[src/rtl/stopwatch_ctrl_if.sv]
// Stopwatch controller signal bundle: pre-divided ticks, button pulses,
// mode switches in; BCD digits, blanking requests and run status out.
interface stopwatch_ctrl_if;
  logic       tick_1hz;
  logic       tick_2hz;
  logic       pause_p;
  logic       clear_p;
  logic       adj;
  logic       sel;
  logic [2:0] min1;
  logic [3:0] min0;
  logic [2:0] sec1;
  logic [3:0] sec0;
  logic       blank_min;
  logic       blank_sec;
  logic       running;

  modport master (
    output tick_1hz, tick_2hz, pause_p, clear_p, adj, sel,
    input  min1, min0, sec1, sec0, blank_min, blank_sec, running
  );

  modport slave (
    input  tick_1hz, tick_2hz, pause_p, clear_p, adj, sel,
    output min1, min0, sec1, sec0, blank_min, blank_sec, running
  );
endinterface

[src/rtl/stopwatch_ctrl.sv]
// mm:ss stopwatch sequencer: RUN/PAUSE/ADJ mode FSM plus BCD digit
// registers, adjust-mode stepping and blink-phase blanking requests.
module stopwatch_ctrl #(
  parameter int unsigned MIN1_MAX = 5
) (
  input  logic            clk,
  input  logic            rst_n,
  stopwatch_ctrl_if.slave bus
);

  localparam logic [2:0] M1_MAX = 3'(MIN1_MAX);

  typedef enum logic [1:0] {RUN, PAUSE, ADJ} state_t;

  state_t     state, state_nxt;
  logic       paused_save, paused_save_nxt;
  logic       blink_ph, blink_ph_nxt;
  logic [2:0] min1_q, min1_nxt;
  logic [3:0] min0_q, min0_nxt;
  logic [2:0] sec1_q, sec1_nxt;
  logic [3:0] sec0_q, sec0_nxt;
  logic       blank_min_q, blank_min_nxt;
  logic       blank_sec_q, blank_sec_nxt;
  logic       running_q, running_nxt;

  // incremented field values; seconds and minutes wrap independently
  logic [2:0] min1_inc, sec1_inc;
  logic [3:0] min0_inc, sec0_inc;
  logic       sec_wrap;

  // single-step increment of each field
  always_comb begin
    sec_wrap = (sec0_q == 4'd9) && (sec1_q == 3'd5);
    sec0_inc = (sec0_q == 4'd9) ? 4'd0 : sec0_q + 4'd1;
    sec1_inc = sec1_q;
    if (sec0_q == 4'd9) sec1_inc = (sec1_q == 3'd5) ? 3'd0 : sec1_q + 3'd1;
    min0_inc = (min0_q == 4'd9) ? 4'd0 : min0_q + 4'd1;
    min1_inc = min1_q;
    if (min0_q == 4'd9) min1_inc = (min1_q == M1_MAX) ? 3'd0 : min1_q + 3'd1;
  end

  // next-state, digit and output logic
  always_comb begin
    state_nxt       = state;
    paused_save_nxt = paused_save;
    blink_ph_nxt    = blink_ph;
    min1_nxt        = min1_q;
    min0_nxt        = min0_q;
    sec1_nxt        = sec1_q;
    sec0_nxt        = sec0_q;

    unique case (state)
      RUN:     if (bus.adj) state_nxt = ADJ; else if (bus.pause_p) state_nxt = PAUSE;
      PAUSE:   if (bus.adj) state_nxt = ADJ; else if (bus.pause_p) state_nxt = RUN;
      ADJ:     if (!bus.adj) state_nxt = paused_save ? PAUSE : RUN;
      default: state_nxt = RUN;
    endcase

    if (state != ADJ && state_nxt == ADJ) begin
      paused_save_nxt = (state == PAUSE);
      blink_ph_nxt    = 1'b0;
    end
    if (state == ADJ && bus.tick_2hz) blink_ph_nxt = ~blink_ph;

    // counting uses the current state, so a same-edge pause still counts
    if (state == RUN && bus.tick_1hz) begin
      sec0_nxt = sec0_inc;
      sec1_nxt = sec1_inc;
      if (sec_wrap) begin
        min0_nxt = min0_inc;
        min1_nxt = min1_inc;
      end
    end else if (state == ADJ && bus.tick_2hz) begin
      if (bus.sel) begin
        sec0_nxt = sec0_inc;
        sec1_nxt = sec1_inc;
      end else begin
        min0_nxt = min0_inc;
        min1_nxt = min1_inc;
      end
    end

    if (bus.clear_p) begin
      min1_nxt = '0;
      min0_nxt = '0;
      sec1_nxt = '0;
      sec0_nxt = '0;
    end

    blank_min_nxt = (state_nxt == ADJ) && !bus.sel && blink_ph_nxt;
    blank_sec_nxt = (state_nxt == ADJ) &&  bus.sel && blink_ph_nxt;
    running_nxt   = (state_nxt == RUN);
  end

  // state, digit and output registers
  always_ff @(posedge clk or negedge rst_n) begin
    if (!rst_n) begin
      state       <= RUN;
      paused_save <= 1'b0;
      blink_ph    <= 1'b0;
      min1_q      <= '0;
      min0_q      <= '0;
      sec1_q      <= '0;
      sec0_q      <= '0;
      blank_min_q <= 1'b0;
      blank_sec_q <= 1'b0;
      running_q   <= 1'b1;
    end else begin
      state       <= state_nxt;
      paused_save <= paused_save_nxt;
      blink_ph    <= blink_ph_nxt;
      min1_q      <= min1_nxt;
      min0_q      <= min0_nxt;
      sec1_q      <= sec1_nxt;
      sec0_q      <= sec0_nxt;
      blank_min_q <= blank_min_nxt;
      blank_sec_q <= blank_sec_nxt;
      running_q   <= running_nxt;
    end
  end

  assign bus.min1      = min1_q;
  assign bus.min0      = min0_q;
  assign bus.sec1      = sec1_q;
  assign bus.sec0      = sec0_q;
  assign bus.blank_min = blank_min_q;
  assign bus.blank_sec = blank_sec_q;
  assign bus.running   = running_q;

endmodule
[src/flat_wrapper.sv]
// flat-port wrapper written by rule: the top's interface ports become plain ports
module stopwatch_ctrl_flat 
#(
  parameter int unsigned MIN1_MAX = 5
)
  (clk, rst_n, bus_tick_1hz, bus_tick_2hz, bus_pause_p, bus_clear_p, bus_adj, bus_sel, bus_min1, bus_min0, bus_sec1, bus_sec0, bus_blank_min, bus_blank_sec, bus_running);
  stopwatch_ctrl_if bus_i ();
  input  logic clk;
  input  logic rst_n;
  input wire logic [$bits(bus_i.tick_1hz)-1:0] bus_tick_1hz;
  input wire logic [$bits(bus_i.tick_2hz)-1:0] bus_tick_2hz;
  input wire logic [$bits(bus_i.pause_p)-1:0] bus_pause_p;
  input wire logic [$bits(bus_i.clear_p)-1:0] bus_clear_p;
  input wire logic [$bits(bus_i.adj)-1:0] bus_adj;
  input wire logic [$bits(bus_i.sel)-1:0] bus_sel;
  output wire logic [$bits(bus_i.min1)-1:0] bus_min1;
  output wire logic [$bits(bus_i.min0)-1:0] bus_min0;
  output wire logic [$bits(bus_i.sec1)-1:0] bus_sec1;
  output wire logic [$bits(bus_i.sec0)-1:0] bus_sec0;
  output wire logic [$bits(bus_i.blank_min)-1:0] bus_blank_min;
  output wire logic [$bits(bus_i.blank_sec)-1:0] bus_blank_sec;
  output wire logic [$bits(bus_i.running)-1:0] bus_running;
  assign bus_i.tick_1hz = bus_tick_1hz;
  assign bus_i.tick_2hz = bus_tick_2hz;
  assign bus_i.pause_p = bus_pause_p;
  assign bus_i.clear_p = bus_clear_p;
  assign bus_i.adj = bus_adj;
  assign bus_i.sel = bus_sel;
  assign bus_min1 = bus_i.min1;
  assign bus_min0 = bus_i.min0;
  assign bus_sec1 = bus_i.sec1;
  assign bus_sec0 = bus_i.sec0;
  assign bus_blank_min = bus_i.blank_min;
  assign bus_blank_sec = bus_i.blank_sec;
  assign bus_running = bus_i.running;
  stopwatch_ctrl #(.MIN1_MAX(MIN1_MAX)) u_core (.clk(clk), .rst_n(rst_n), .bus(bus_i));
endmodule
[config.mk]
export PLATFORM = asap7
export DESIGN_NAME = stopwatch_ctrl_flat
export DESIGN_NICKNAME = d
export VERILOG_FILES = /design/src/rtl/stopwatch_ctrl_if.sv /design/src/rtl/stopwatch_ctrl.sv /design/src/flat_wrapper.sv
export SDC_FILE = /design/constraint.sdc
export NUM_CORES = 1
export LEC_CHECK = 0
export BUFFER_PORTS_ARGS = -buffer_cell BUFx2_ASAP7_75t_R
export CAP_MARGIN = 20
export CORE_MARGIN = 2
export CORE_UTILIZATION = 50
export CORNER = TC
export DETAILED_ROUTE_END_ITERATION = 8
export GPL_ROUTABILITY_DRIVEN = 0
export GPL_TIMING_DRIVEN = 0
export PLACE_DENSITY = 0.76
export SLEW_MARGIN = 5
export SYNTH_ARGS = -nofsm -noshare
export SYNTH_HDL_FRONTEND = slang
export SYNTH_SLANG_ARGS = --single-unit
export TNS_END_PERCENT = 10
[constraint.sdc]
# times in ps, capacitances in fF
create_clock -name clk -period 250 [get_ports clk]
set_input_delay 50 -clock clk [delete_from_list [all_inputs] [get_ports clk]]
set_output_delay 50 -clock clk [all_outputs]
set_load 1 [all_outputs]
# Yosys cells after proc, flatten, opt, wreduce, memory -nomap -nowiden
# Index checks and enable logic that the tools add are counted.
[totals]
elab_cells = 73
out_inout_bits = 17
regBits = 21
inputBits = 8
[classes]
n_bitwise = 1
reduce_logical = 15
n_eq_ne = 10
addsub = 4
mux = 33
[op_table]
columns = ["operator", "n"]
rows = [
  ["two-way mux 4 bit", 11],
  ["two-way mux 3 bit", 13],
  ["two-way mux 2 bit", 5],
  ["adder 4 x 1 -> 4 bit, second input constant", 2],
  ["== test 4 bit, second input constant", 2],
  ["logical AND 1 bit", 8],
  ["adder 3 x 1 -> 3 bit, second input constant", 2],
  ["== test 3 bit, second input constant", 2],
  ["!= test 3 x 2 -> 1 bit, second input constant", 2],
  ["case mux 2 bit (3 select lines)", 1],
  ["nonzero test 3 bit", 2],
  ["== test 2 bit, second input constant", 2],
  ["zero test 2 bit", 2],
  ["two-way mux 1 bit", 3],
  ["AND reduction 3 bit", 1],
  ["== test 2 x 1 -> 1 bit, second input constant", 1],
  ["!= test 2 bit, second input constant", 1],
  ["AND reduction 2 bit", 1],
  ["zero test 1 bit", 1],
  ["NOT 1 bit", 1],
]

# Depth between registers and ports, before layout
# Gate-level depths: netlist of run 1.
[logic_depth]
depth_word = 8
ltp_mapped = 7
ltp_nobuf = 5

# Worst setup path after synthesis of run 1
# OpenSTA, ideal clock, no wires.
[synth_path]
kind = "register -> register"
start = "register u_core.state[0]"
end = "register u_core.min1_q[2], in the netlist u_core.bus.min1[2]"
t_arrival_ps = 228.6
synth_period_minus_slack_ps = 256.4
setup_slack_ps = -6.4
path_stages_with_launch = 8
setup_time_ps = 27.8
path_cell_list = "DFFASRHQNx1 BUFx6f AND2x2 AO21x1 AO21x1 BUFx6f OA211x2 OAI22x1"
[synth_via]
elab_chain_cells = 4
[synth_lines]
columns = ["element", "line", "rtl"]
rows = [
  ["start: declaration", "stopwatch_ctrl.sv:15", "state_t state, state_nxt;"],
  ["start signal: assignment", "stopwatch_ctrl.sv:109", "state <= state_nxt;"],
  ["zero test 2 bit / == test 2 bit (equally long branches)", "stopwatch_ctrl.sv:66, stopwatch_ctrl.sv:73", ""],
  ["logical AND 1 bit (on tied branches)", "stopwatch_ctrl.sv:66, stopwatch_ctrl.sv:73", ""],
  ["!= test 3 x 2 -> 1 bit (no source line), or another cell as far along", "-", ""],
  ["AND reduction 3 bit (no source line) / two-way mux 3 bit (equally long branches)", "-", ""],
  ["end signal: assignment", "stopwatch_ctrl.sv:112", "min1_q <= min1_nxt;"],
  ["end: declaration", "stopwatch_ctrl.sv:18", "logic [2:0] min1_q, min1_nxt;"],
]
# Several ways; a longest one is shown, not always the timed one.
# A chain may end at the register's enable or synchronous reset.

# Worst setup path after layout of run 1
[layout_path]
start = "register u_core.state[1]"
end = "register u_core.min0_q[3], in the netlist u_core.bus.min0[3]"
[layout_via]
elab_chain_cells = 4
[layout_lines]
columns = ["element", "line", "rtl"]
rows = [
  ["zero test 2 bit / == test 2 bit (equally long branches)", "stopwatch_ctrl.sv:66, stopwatch_ctrl.sv:73", ""],
  ["logical AND 1 bit (on tied branches)", "stopwatch_ctrl.sv:66, stopwatch_ctrl.sv:73", ""],
  ["!= test 3 x 2 -> 1 bit (no source line), or another cell as far along", "-", ""],
  ["AND reduction 3 bit (no source line) / two-way mux 4 bit (equally long branches)", "-", ""],
  ["end signal: assignment", "stopwatch_ctrl.sv:113", "min0_q <= min0_nxt;"],
  ["end: declaration", "stopwatch_ctrl.sv:19", "logic [3:0] min0_q, min0_nxt;"],
]
# Several ways; a longest one is shown, not always the timed one.

==> Flow_metrics.wiki, run 1 <==
{| class="wikitable"
! Metric !! Value
|-
| Largest voltage drop on the vdd net || 5990 uV
|-
| Non-Filler Cell Area, Final || 22.0 um^2
|-
| Violation count after the first detailed-route iteration || 40
|-
| Violated checks || setup timing
|-
| Global Route Usage Sum || 4.19%
|-
| Gr ovfl total || 0
|-
| Proportion of netlist area held by the largest area contributor || 46.5%
|-
| Startpoint of the most critical setup path || u_core.state[1]$_DFF_PN0_
|-
| Fin crit period || between 200 and 300 ps
|-
| Last element of the critical path || u_core.bus.min0[3]$_DFFE_PN0P_
|-
| Classification of the worst-slack hold path || primary input to async pin
|-
| Total placed instance area || ~21 um^2
|-
| Share of synthesized area occupied by flip-flops and latches || around 47%
|-
| Total clock buffers created by CTS || 3
|-
| Utilization after layout || 67.2%
|-
| Clock latency on the worst-skew pair || 47 ps
|-
| YS warnings || 1
|-
| Fraction of synthesis flops using an asynchronous set or reset pin || 100%
|-
| Number of global-route vias before repair || between 1000 and 1500
|-
| Normalized max-slew margin || 69.8%
|-
| Area of the core || 32.8 um^2
|-
| Initial core utilization || a little over half
|-
| Crit path launch type || flop
|-
| Most common flop cell mapped by yosys || DFFASRHQNx1
|-
| Root Buffer Master || BUFx2
|-
| Transition time at the pin with the least slew margin || 96.6 ps
|-
| Most area-consuming cells after synthesis || DFFASRHQNx1 (47%), AND3x1 (5.6%), INVx1 (5.4%)
|-
| Worst setup slack after layout || -7.49 ps
|-
| Synth Register Bits || 21
|-
| Final clock period utilization by the worst path || 103%
|-
| Average wire per standard cell || 1.50 um
|-
| Number of buffers between clock root and the deepest sink || 2
|-
| Longest individual stage delay on the worst path || 65 ps
|-
| Number of H-tree levels || 1
|-
| Horizontal die dimension || 9.85 um
|-
| Cts-stage hold buffer count || 0
|-
| Wire length of the first global-routing pass || 548 um
|-
| Number of cells on the worst reg-to-reg path || 7
|-
| Final wirelength || 331 um
|-
| Result of the run || finished with violations
|-
| Via count || around 1300
|-
| Number of slew-limit violations in the final report || 0
|-
| Post-synthesis to final-layout area growth || 28.7%
|-
| Final Power || 0.209 mW
|-
| Number of stages on the worst setup path || 7
|-
| Cell with the largest stage delay on the worst path || DFFASRHQNx1
|-
| Antenna-violating nets left || 0
|-
| Port bufs || 24
|-
| Post-synthesis area per instance || roughly 0.14 um^2
|-
| Number of failing setup endpoints in the final timing report || 7
|-
| Clock slew at the register clock pins of the worst setup and hold paths || 36 ps
|-
| Largest net degree at the start of global routing || 22
|-
| Req. time, crit path || 282 ps
|-
| Crit end category || flop
|-
| Drt via density || 5.74
|-
| Final clock skew || 4.80 ps
|-
| Worst r2r src || u_core.state[1]$_DFF_PN0_
|-
| Worst Path Class, Setup || flop to flop
|-
| Series of cell instances along the critical path || BUFx6f, AND4x1, AND3x1, AO21x1, BUFx6f, AND3x1, OA211x2
|-
| Buf/Inv on CP || 2
|-
| Leakage Power || about 15 nW
|-
| Number of antenna cells inserted || 0
|-
| Post-Syn Instances || 123
|-
| Vertical die dimension || 9.85 um
|-
| Final sum of negative setup slack || -22.4 ps
|-
| Arrival time at the worst endpoint || between 200 and 300 ps
|-
| Number of distinct library cells after synthesis || 30
|-
| Most used standard cells in the synthesized netlist || DFFASRHQNx1 (21), INVx1 (21), AND3x1 (11)
|-
| Number of rows created at floorplan || 21
|-
| Hpwl dp || ~260 um
|-
| Post-place setup slack || -12.1 ps
|-
| Pwr dens || between 9000 and 10000 nW/um^2
|-
| Fraction of layout cells with a size suffix above 1 || 36.3%
|-
| Setup repair after global routing missed its margin || true
|-
| TritonCTS sink count || 21
|-
| Dominant delay contributor by cell family on the critical path || simple AND/OR/NAND/NOR gates
|-
| Reg2reg setup slack || -7 ps
|-
| R2r endpoint || u_core.bus.min0[3]$_DFFE_PN0P_
|-
| FILL cells || around 190
|-
| Count of maximum capacitance violations || 0
|-
| DRC violations left || 0
|-
| Largest area contributor in the synthesized netlist || DFFASRHQNx1
|-
| NumNets Final || 188
|-
| Post-synthesis instance area || 17.1 um^2
|-
| Maximum clock frequency || 3880 MHz
|-
| Number of top-level design ports || 25
|-
| Critical Path Fanout Max || 8
|-
| Full die area || between 90 and 100 um^2
|-
| Pre-Repair DR Iteration Count || 4
|-
| Clock tree from TritonCTS || done
|-
| Final hold vios || 0
|}
what timing repair did:
| item | CTS | global route |
|---|---|---|
| endpoints found under the setup margin | 9 | 9 |
| setup buffers | 8 | 0 |
| resized for setup | 1 | 0 |
| gates cloned | 0 | 0 |
| pin swaps | 6 | 0 |
layout make-up:
| cell class | instances | area [um^2] | share of cell area [%] |
|---|---|---|---|
| Multi-Input combinational cell | 73 | 7.55 | 34.3 |
| Tap cell | 42 | 1.22 | 5.56 |
| Tie cell | 21 | 0.919 | 4.17 |
| Buffer | 5 | 0.583 | 2.65 |
| Timing Repair Buffer | 32 | 2.45 | 11.1 |
| Sequential cell | 21 | 7.96 | 36.1 |
| Inverter | 23 | 1.05 | 4.77 |
| Clock buffer | 4 | 0.292 | 1.32 |
worst register-to-register path, delay by kind of cell (launching register included):
family | cells | stage delay, ps
DFF | 1 | 65
and+or+nand+nor | 3 | 86
buffers and inverters | 2 | 44
AOI/OAI and AO/OA | 2 | 48
logic make-up after synthesis:
| logic type | synth area share, % |
|---|---|
| AO/OA/AOI/OAI | 15.7 |
| XOR/XNOR | 2.81 |
| buffers and inverters | 9.45 |
| flip-flops | 46.5 |
| other | 0.256 |
| AND/OR/NAND/NOR | 25.3 |
how the worst min path moves through the flow:
stage	to	slack [ps]	depth (start not counted)	startpoint
6_report	u_core.bus.min0[3]$_DFFE_PN0P_	5	1	rst_n
5_1_grt	u_core.bus.min0[3]$_DFFE_PN0P_	6	1	rst_n
4_1_cts	u_core.bus.min0[3]$_DFFE_PN0P_	10	1	rst_n
3_5_place_dp	u_core.bus.min1[2]$_DFFE_PN0P_	57	1	u_core.bus.min1[2]$_DFFE_PN0P_
3_3_place_gp	u_core.paused_save$_DFFE_PN0P_	57	1	u_core.paused_save$_DFFE_PN0P_
2_1_floorplan	u_core.bus.running$_DFF_PN1_	23	0	rst_n
metal layers:
| layer | routed length [um] | part of all wire (%) | track usage, % |
|---|---|---|---|
| M7 | 0 | 0 | 0 |
| M6 | 0 | 0 | 0 |
| M5 | 19 | 5.7 | 1.85 |
| M4 | 27 | 8.2 | 1.77 |
| M3 | 164 | 50 | 8.30 |
| M2 | 120 | 36 | 8.58 |
placed cells by master, fill, tap and decap left out, drive strengths merged, types with 3 or more instances in the layout:
| cell type | Yosys | routed |
|---|---|---|
| AND2 | 5 | 5 |
| AND3 | 11 | 11 |
| AO21 | 12 | 12 |
| AOI21 | 3 | 3 |
| AND4 | 5 | 5 |
| BUF | 5 | 41 |
| OR3 | 5 | 5 |
| NAND2 | 3 | 3 |
| AND5 | 3 | 3 |
| NOR2 | 6 | 6 |
| TIEHI | 1 | 21 |
| DFFASRHQN | 21 | 21 |
| INV | 23 | 23 |
| OR4 | 5 | 5 |
| OA21 | 3 | 3 |
registers in the layout, indices dropped and copies added (netlist names):
name	flops
u_core.bus.min0	4
u_core.bus.sec0	4
u_core.bus.min1	3
u_core.bus.sec1	3
u_core.state	2
u_core.blink_ph	1
u_core.bus.blank_min	1
u_core.bus.blank_sec	1
u_core.bus.running	1
u_core.paused_save	1
where the power goes:
group          switching [mW]  total, mW  leakage (nW)  internal, mW
sequential            0.00993     0.0902          3.24        0.0802
clock                  0.0296     0.0460         0.273        0.0164
combinational          0.0353     0.0724          11.8        0.0370
stage by stage:
step | hold slack (ps) | std cells
6_report | 5.49 | 221
5_1_grt | 6.20 | 221
4_1_cts | 9.67 | 221
3_5_place_dp | 56.9 | 209
3_3_place_gp | 57.0 | 209
2_1_floorplan | 23.3 | 143
(Power assumes the default switching activity.)
==> run 2: changes to the inputs <==
--- a/config.mk
+++ b/config.mk
@@ -6,14 +6,14 @@
 export NUM_CORES = 1
 export LEC_CHECK = 0
 export BUFFER_PORTS_ARGS = -buffer_cell BUFx2_ASAP7_75t_R
-export CAP_MARGIN = 20
+export CAP_MARGIN = 15
 export CORE_MARGIN = 2
-export CORE_UTILIZATION = 50
+export CORE_UTILIZATION = 59
 export CORNER = TC
 export DETAILED_ROUTE_END_ITERATION = 8
 export GPL_ROUTABILITY_DRIVEN = 0
 export GPL_TIMING_DRIVEN = 0
-export PLACE_DENSITY = 0.76
+export PLACE_DENSITY = 0.85
 export SLEW_MARGIN = 5
 export SYNTH_ARGS = -nofsm -noshare
 export SYNTH_HDL_FRONTEND = slang
==> constraint.sdc (replaced) <==
# times in ps, capacitances in fF
create_clock -name clk -period 300 [get_ports clk]
set_input_delay 60 -clock clk [delete_from_list [all_inputs] [get_ports clk]]
set_output_delay 60 -clock clk [all_outputs]
set_load 1 [all_outputs]
==> run 2 against run 1 <==
  * The run now ends clean
  * Hold slack better by 11 ps
  * Global-route usage is 0.26 points higher
  * Combinational power is 25% lower
  * Register-to-register slack better by 42 ps
  * First-iteration DRC count is 80% lower
  * Critical endpoint is now u_core.bus.min1[2]$_DFFE_PN0P_
  * Largest cell class unchanged
==> Flow_metrics.wiki, run 2 (synthesis results as in run 1) <==
{| class="wikitable"
! Metric !! Value
|-
| Root Buffer Master || BUFx2
|-
| Non-filler cells in the finished layout || 209 (-5.4%)
|-
| Setup repair after global routing missed its margin || false
|-
| Crit path launch type || flop
|-
| Maximum clock frequency || 3770 MHz (-2.9%)
|-
| Violation count after the first detailed-route iteration || 8 (-80%)
|-
| DRC violations left || 0 (unchanged)
|-
| Total clock buffers created by CTS || 3 (unchanged)
|-
| Arrival time at the worst endpoint || 298 ps (+9 ps)
|-
| Leakage Power || 14.3 nW (-6.9%)
|-
| Normalized max-slew margin || 70.8% (+1.0 points)
|-
| Count of maximum capacitance violations || 0 (unchanged)
|-
| Antenna-violating nets left || 0 (unchanged)
|-
| Transition time at the pin with the least slew margin || 93.4 ps (-3.19 ps)
|-
| Number of top-level design ports || 25 (unchanged)
|-
| Req. time, crit path || 333 ps (+52 ps)
|-
| Gr ovfl total || 0 (unchanged)
|-
| Number of failing setup endpoints in the final timing report || 0 (-7)
|-
| Number of slew-limit violations in the final report || 0 (unchanged)
|-
| Port bufs || 24 (unchanged)
|-
| Worst setup slack after layout || 34.8 ps (+42.3 ps)
|-
| Pre-Repair DR Iteration Count || 3 (-1)
|-
| Area of the core || 27.1 um^2 (-17%)
|-
| Series of cell instances along the critical path || BUFx6f, AND2x2, AO21x1, AO21x1, BUFx6f, OA211x2, OAI22x1
|-
| Clock slew at the register clock pins of the worst setup and hold paths || 39 ps (+3 ps)
|-
| Largest voltage drop on the vdd net || 3810 uV (-36%)
|-
| Final sum of negative setup slack || 0 ps (+22.4 ps)
|-
| TritonCTS sink count || 21 (unchanged)
|-
| Result of the run || finished, final reports clean
|-
| Final hold vios || 0 (unchanged)
|-
| Commonest cells after routing, fill and taps aside || BUFx2 (29), INVx1 (21), DFFASRHQNx1 (21), TIEHIx1 (21), AND3x1 (11)
|-
| Leading cell type in the layout, fill and taps excluded || BUFx2
|-
| Cell with the largest stage delay on the worst path || DFFASRHQNx1
|-
| Average wire per standard cell || 1.50 um (+0.31%)
|-
| Pwr dens || 7970 nW/um^2 (-16%)
|-
| Final Power || 0.169 mW (-19%)
|-
| Utilization after layout || 77.9% (+11 points)
|-
| FILL cells || 146 (-22%)
|-
| Longest individual stage delay on the worst path || 67 ps (+3 ps)
|-
| Critical Path Fanout Max || 9 (+1)
|-
| Classification of the worst-slack hold path || primary input to async pin
|-
| Post-synthesis to final-layout area growth || 23.6%
|-
| Final clock skew || 5.27 ps (+0.463 ps)
|-
| Worst Path Class, Setup || flop to flop
|-
| NumNets Final || 180 (-4.3%)
|-
| Final wirelength || 314 um (-5.1%)
|-
| Via count || 1266 (-0.16%)
|-
| Horizontal die dimension || 9.39 um (-4.7%)
|-
| Postcts setup bufs || 0 (-8)
|-
| PostCTS Resize Cnt || 0 (-1)
|-
| Post-place setup slack || 36.2 ps (+48.3 ps)
|-
| Number of buffers between clock root and the deepest sink || 2 (unchanged)
|-
| Cts-stage hold buffer count || 0 (unchanged)
|-
| Hpwl dp || 250 um (-4.8%)
|-
| Crit end category || flop
|-
| Number of global-route vias before repair || 1152 (-4.2%)
|-
| Initial core utilization || 63.1% (+11 points)
|-
| Drt via density || 6.06 (+5.6%)
|-
| Number of rows created at floorplan || 19 (-9.5%)
|-
| Global Route Usage Sum || 4.46% (+0.26 points)
|-
| Fin crit period || 265 ps (+7.73 ps)
|-
| Fraction of layout cells with a size suffix above 1 || 32.7% (-3.6 points)
|-
| Clock latency on the worst-skew pair || 48 ps (about the same)
|-
| Largest net degree at the start of global routing || 22 (unchanged)
|-
| Number of antenna cells inserted || 0 (unchanged)
|-
| Wire length of the first global-routing pass || 523 um (-4.6%)
|-
| Full die area || 88.1 um^2 (-9.2%)
|-
| Final clock period utilization by the worst path || 88.4% (-15 points)
|-
| Clock tree from TritonCTS || done
|-
| Number of cells in the design after placement || 205 (-1.9%)
|-
| Number of H-tree levels || 1 (unchanged)
|-
| Vertical die dimension || 9.39 um (-4.7%)
|}
run 2: changes by cell type in the layout (fill, tap and decap cells not counted):
cell / change
INVx2: -1
INVx4: +1
AND2x2: +1
BUFx3: -8
AND2x4: -1
BUFx2: -1
INVx1: +1
run 2: final timing paths:
kind,startpoint,cells past startpoint,slack (ps),to
setup reg to reg,u_core.state[0]$_DFF_PN0_,7,35,u_core.bus.min1[2]$_DFFE_PN0P_
setup / recovery,u_core.state[0]$_DFF_PN0_,7,35,u_core.bus.min1[2]$_DFFE_PN0P_
min in group clk,bus_sel,2,23,u_core.bus.blank_sec$_DFF_PN0_
hold reg to reg,u_core.bus.min1[2]$_DFFE_PN0P_,1,55,u_core.bus.min1[2]$_DFFE_PN0P_
max in group asynchronous,rst_n,1,233,u_core.bus.running$_DFF_PN1_
hold / removal,rst_n,1,16,u_core.bus.min1[2]$_DFFE_PN0P_
run 2: layout make-up:
| class | instances | area, um^2 | share of cell area [%] |
|---|---|---|---|
| clock buffer | 3 | 0.219 | 1.03 |
| clock inverter | 1 | 0.0875 | 0.414 |
| tie | 21 | 0.919 | 4.34 |
| multi-input combinational | 73 | 7.49 | 35.4 |
| timing repair buffer | 24 | 1.75 | 8.27 |
| inverter | 23 | 1.04 | 4.89 |
| sequential | 21 | 7.96 | 37.6 |
| tap | 38 | 1.11 | 5.24 |
| buffer | 5 | 0.583 | 2.76 |
run 2: where the power goes:
part	internal (mW)	switching [mW]
combinational	0.0267	0.0276
clock	0.0120	0.0266
sequential	0.0668	0.00899
run 2: metrics by stage:
| step | hold WS, ps | area (um^2) |
|---|---|---|
| 5_1_grt | 17.0 | 21.2 |
| 6_report | 16.0 | 21.2 |
| 3_5_place_dp | 57.2 | 20.8 |
| 2_1_floorplan | 33.3 | 18.0 |
| 4_1_cts | 16.3 | 21.2 |
| 3_3_place_gp | 56.6 | 20.8 |
run 2: per-layer routing:
metal,vias up,routed length (um),global-route usage [%]
M1,492,-,-
M2,679,112,9.67
M3,82,156,8.73
M4,13,36,1.93
M5,0,9,1.39
M6,0,0,0
M7,-,0,0
run 2: worst max-delay path, delay by kind of cell (launching register included):
family | cells | cell delay, ps
compound gates | 4 | 110
flops | 1 | 67
buf+inv | 2 | 47
simple gates | 1 | 24
==> run 3: changes to the inputs <==
--- a/config.mk
+++ b/config.mk
@@ -7,13 +7,13 @@
 export LEC_CHECK = 0
 export BUFFER_PORTS_ARGS = -buffer_cell BUFx2_ASAP7_75t_R
 export CAP_MARGIN = 15
-export CORE_MARGIN = 2
-export CORE_UTILIZATION = 59
+export CORE_UTILIZATION = 45
 export CORNER = TC
+export CTS_CLUSTER_DIAMETER = 25
 export DETAILED_ROUTE_END_ITERATION = 8
 export GPL_ROUTABILITY_DRIVEN = 0
 export GPL_TIMING_DRIVEN = 0
-export PLACE_DENSITY = 0.85
+export PLACE_DENSITY = 0.68
 export SLEW_MARGIN = 5
 export SYNTH_ARGS = -nofsm -noshare
 export SYNTH_HDL_FRONTEND = slang
==> run 3 against run 2 <==
  * Setup slack better by 1.3 ps
  * Routed wire length down 5.1%
  * Die area down 24%
  * Maximum frequency up 0.50%
  * Highest routed layer unchanged
  * Hold slack better by 2.4 ps
  * Clock skew down 1.2 ps
  * Total power down 0.43%
  * First-iteration DRC count rose to 5.0 times the previous value
  * Combinational power about the same
  * Cell count up 2.9%
==> Flow_metrics.wiki, run 3 (synthesis results as in run 1) <==
{| class="wikitable"
! Metric !! Value
|-
| Result of the run || finished, final reports clean
|-
| Number of top-level design ports || 25 (unchanged)
|-
| Average wire per standard cell || 1.39 um (-7.7%)
|-
| Crit path launch type || flop
|-
| Req. time, crit path || 331 ps (-2 ps)
|-
| Leading cell type in the layout, fill and taps excluded || BUFx2
|-
| Setup repair after global routing missed its margin || false
|-
| Arrival time at the worst endpoint || 295 ps (-3 ps)
|-
| Full die area || 66.7 um^2 (-24%)
|-
| Switching power summed over all nets || 0.0607 mW (-3.8%)
|-
| Postcts setup bufs || 0 (unchanged)
|-
| Switching part of the total power || 36.2% (-1.3 points)
|-
| Crit end category || flop
|-
| Wire length on M3 || 151 um (-3.2%)
|-
| Area of the core || 36.2 um^2 (+34%)
|-
| Initial core utilization || 47.2% (-16 points)
|-
| Normalized max-slew margin || 71.6% (+0.79 points)
|-
| Final wirelength || 298 um (-5.1%)
|-
| Vertical die dimension || 8.17 um (-13%)
|-
| Fin crit period || 264 ps (-1.31 ps)
|-
| Uppermost metal layer occupied by signal nets || M5
|-
| Final hold vios || 0 (unchanged)
|-
| Drt via density || 5.60 (-7.6%)
|-
| Root Buffer Master || BUFx2
|-
| Largest net degree at the start of global routing || 22 (unchanged)
|-
| Number of H-tree levels || 1 (unchanged)
|-
| Clock network fraction of total power || 22.9% (about the same)
|-
| Commonest cells after routing, fill and taps aside || BUFx2 (30), INVx1 (21), DFFASRHQNx1 (21), TIEHIx1 (21), AND3x1 (11)
|-
| Post-synthesis to final-layout area growth || 24.5%
|-
| DRC violations left || 0 (unchanged)
|-
| Classification of the worst-slack hold path || primary input to async pin
|-
| Critical Path Fanout Max || 9 (unchanged)
|-
| Wire length of the first global-routing pass || 509 um (-2.7%)
|-
| Clock latency on the worst-skew pair || 47 ps (-2 ps)
|-
| Area of the multi-input gates || 7.49 um^2 (unchanged)
|-
| Count of maximum capacitance violations || 0 (unchanged)
|-
| Worst Path Class, Setup || flop to flop
|-
| Pre-Repair DR Iteration Count || 3 (unchanged)
|-
| Series of cell instances along the critical path || BUFx6f, AND4x1, AND3x1, AO21x1, BUFx6f, AND3x1, OA211x2
|-
| Longest individual stage delay on the worst path || 65 ps (-2 ps)
|-
| Number of buffers between clock root and the deepest sink || 2 (unchanged)
|-
| Total clock buffers created by CTS || 3 (unchanged)
|-
| Via count || 1204 (-4.9%)
|-
| Min Hold Slack || 18.4 ps (+2.38 ps)
|-
| Port bufs || 24 (unchanged)
|-
| Part of the total power dissipated in sequential elements || 45.0% (about the same)
|-
| Gr ovfl total || 0 (unchanged)
|-
| Leakage Power || 14.2 nW (-0.24%)
|-
| Number of antenna cells inserted || 0 (unchanged)
|-
| Portion of total power attributed to combinational logic || 32.1% (about the same)
|-
| Pwr dens || 7880 nW/um^2 (-1.2%)
|-
| Global Route Usage Sum || 5.84% (+1.4 points)
|-
| Final sum of negative setup slack || 0 ps (unchanged)
|-
| Final Power || 0.168 mW (-0.43%)
|-
| Transition time at the pin with the least slew margin || 90.9 ps (-2.54 ps)
|-
| Cts-stage hold buffer count || 0 (unchanged)
|-
| Number of rows created at floorplan || 22 (+3)
|-
| Antenna-violating nets left || 0 (unchanged)
|-
| Number of failing setup endpoints in the final timing report || 0 (unchanged)
|-
| PostCTS Resize Cnt || 0 (unchanged)
|-
| Largest voltage drop on the vdd net || 2270 uV (-40%)
|-
| Final clock period utilization by the worst path || 88.0% (-0.44 points)
|-
| Clock tree from TritonCTS || done
|-
| Maximum clock frequency || 3790 MHz (+0.50%)
|-
| Number of slew-limit violations in the final report || 0 (unchanged)
|-
| TritonCTS sink count || 21 (unchanged)
|-
| M2 wire length || 113 um (+0.89%)
|-
| Violation count after the first detailed-route iteration || 40 (+32)
|-
| Horizontal die dimension || 8.17 um (-13%)
|-
| Clock slew at the register clock pins of the worst setup and hold paths || 36 ps (-4 ps)
|-
| Routed wl M4 || 18 um (-50%)
|-
| Final clock skew || 4.06 ps (-1.20 ps)
|-
| Pint || 0.107 mW (+1.6%)
|-
| Number of global-route vias before repair || 1236 (+7.3%)
|-
| NumNets Final || 180 (unchanged)
|-
| Fraction of layout cells with a size suffix above 1 || 32.7% (unchanged)
|-
| FILL cells || 209 (+43%)
|-
| Register cell area after layout || 7.96 um^2 (unchanged)
|-
| Cell with the largest stage delay on the worst path || DFFASRHQNx1
|-
| Hpwl dp || 231 um (-7.8%)
|}
-- run 3: worst paths after layout --
| check | slack, ps | cells after the start | endpoint | startpoint |
|---|---|---|---|---|
| worst max-delay path | 36 | 7 | u_core.bus.min0[3]$_DFFE_PN0P_ | u_core.state[1]$_DFF_PN0_ |
| worst min-delay path | 18 | 1 | u_core.bus.min1[1]$_DFFE_PN0P_ | rst_n |
| max in group asynchronous | 233 | 1 | u_core.bus.running$_DFF_PN1_ | rst_n |
| worst max register to register | 36 | 7 | u_core.bus.min0[3]$_DFFE_PN0P_ | u_core.state[1]$_DFF_PN0_ |
| min in group clk | 27 | 2 | u_core.bus.blank_sec$_DFF_PN0_ | bus_sel |
| worst min register to register | 55 | 1 | u_core.bus.min1[2]$_DFFE_PN0P_ | u_core.bus.min1[2]$_DFFE_PN0P_ |
-- run 3: per-stage QoR --
| stage | util [%] | setup slack (ps) | area [um^2] | cells |
|---|---|---|---|---|
| 3_5_place_dp | 58.0 | 36.8 | 21.0 | 211 |
| 3_3_place_gp | 58.0 | 37.4 | 21.0 | 211 |
| 2_1_floorplan | - | 43.6 | 18.0 | 143 |
| 5_1_grt | 58.8 | 28.4 | 21.3 | 215 |
| 6_report | 58.8 | 36.1 | 21.3 | 215 |
| 4_1_cts | 58.8 | 36.2 | 21.3 | 215 |
-- run 3: metal layers --
metal  global-route usage [%]  vias to the layer above
M1                          -                      492
M2                       11.9                      647
M3                       12.0                       46
M4                       1.80                       19
M5                       3.05                        0
M6                          0                        0
M7                          0                        -
-- run 3: cell type report --
type	count	area share [%]
inverters	23	4.86
repair buffers	24	8.21
multi-input cells	73	35.2
well taps	44	6.02
plain buffers	5	2.74
clock buffers	4	1.37
tie cells	21	4.31
flip-flops and latches	21	37.3
-- run 3: power by group through the flow --
stage | logic (mW) | clock network, mW | registers, mW
after floorplan | 0.0408 | 0 | 0.0766
after global placement | 0.0536 | 0 | 0.0775
after detailed placement | 0.0540 | 0 | 0.0776
after CTS | 0.0543 | 0.0389 | 0.0756
after global routing | 0.0569 | 0.0416 | 0.0762
final | 0.0539 | 0.0384 | 0.0756
-- run 3: critical path: cells and delay by family (launching register included) --
family	cells	cell delay, ps
AO/OA/AOI/OAI	2	50
flip-flops	1	65
AND/OR/NAND/NOR	3	86
buffers and inverters	2	45
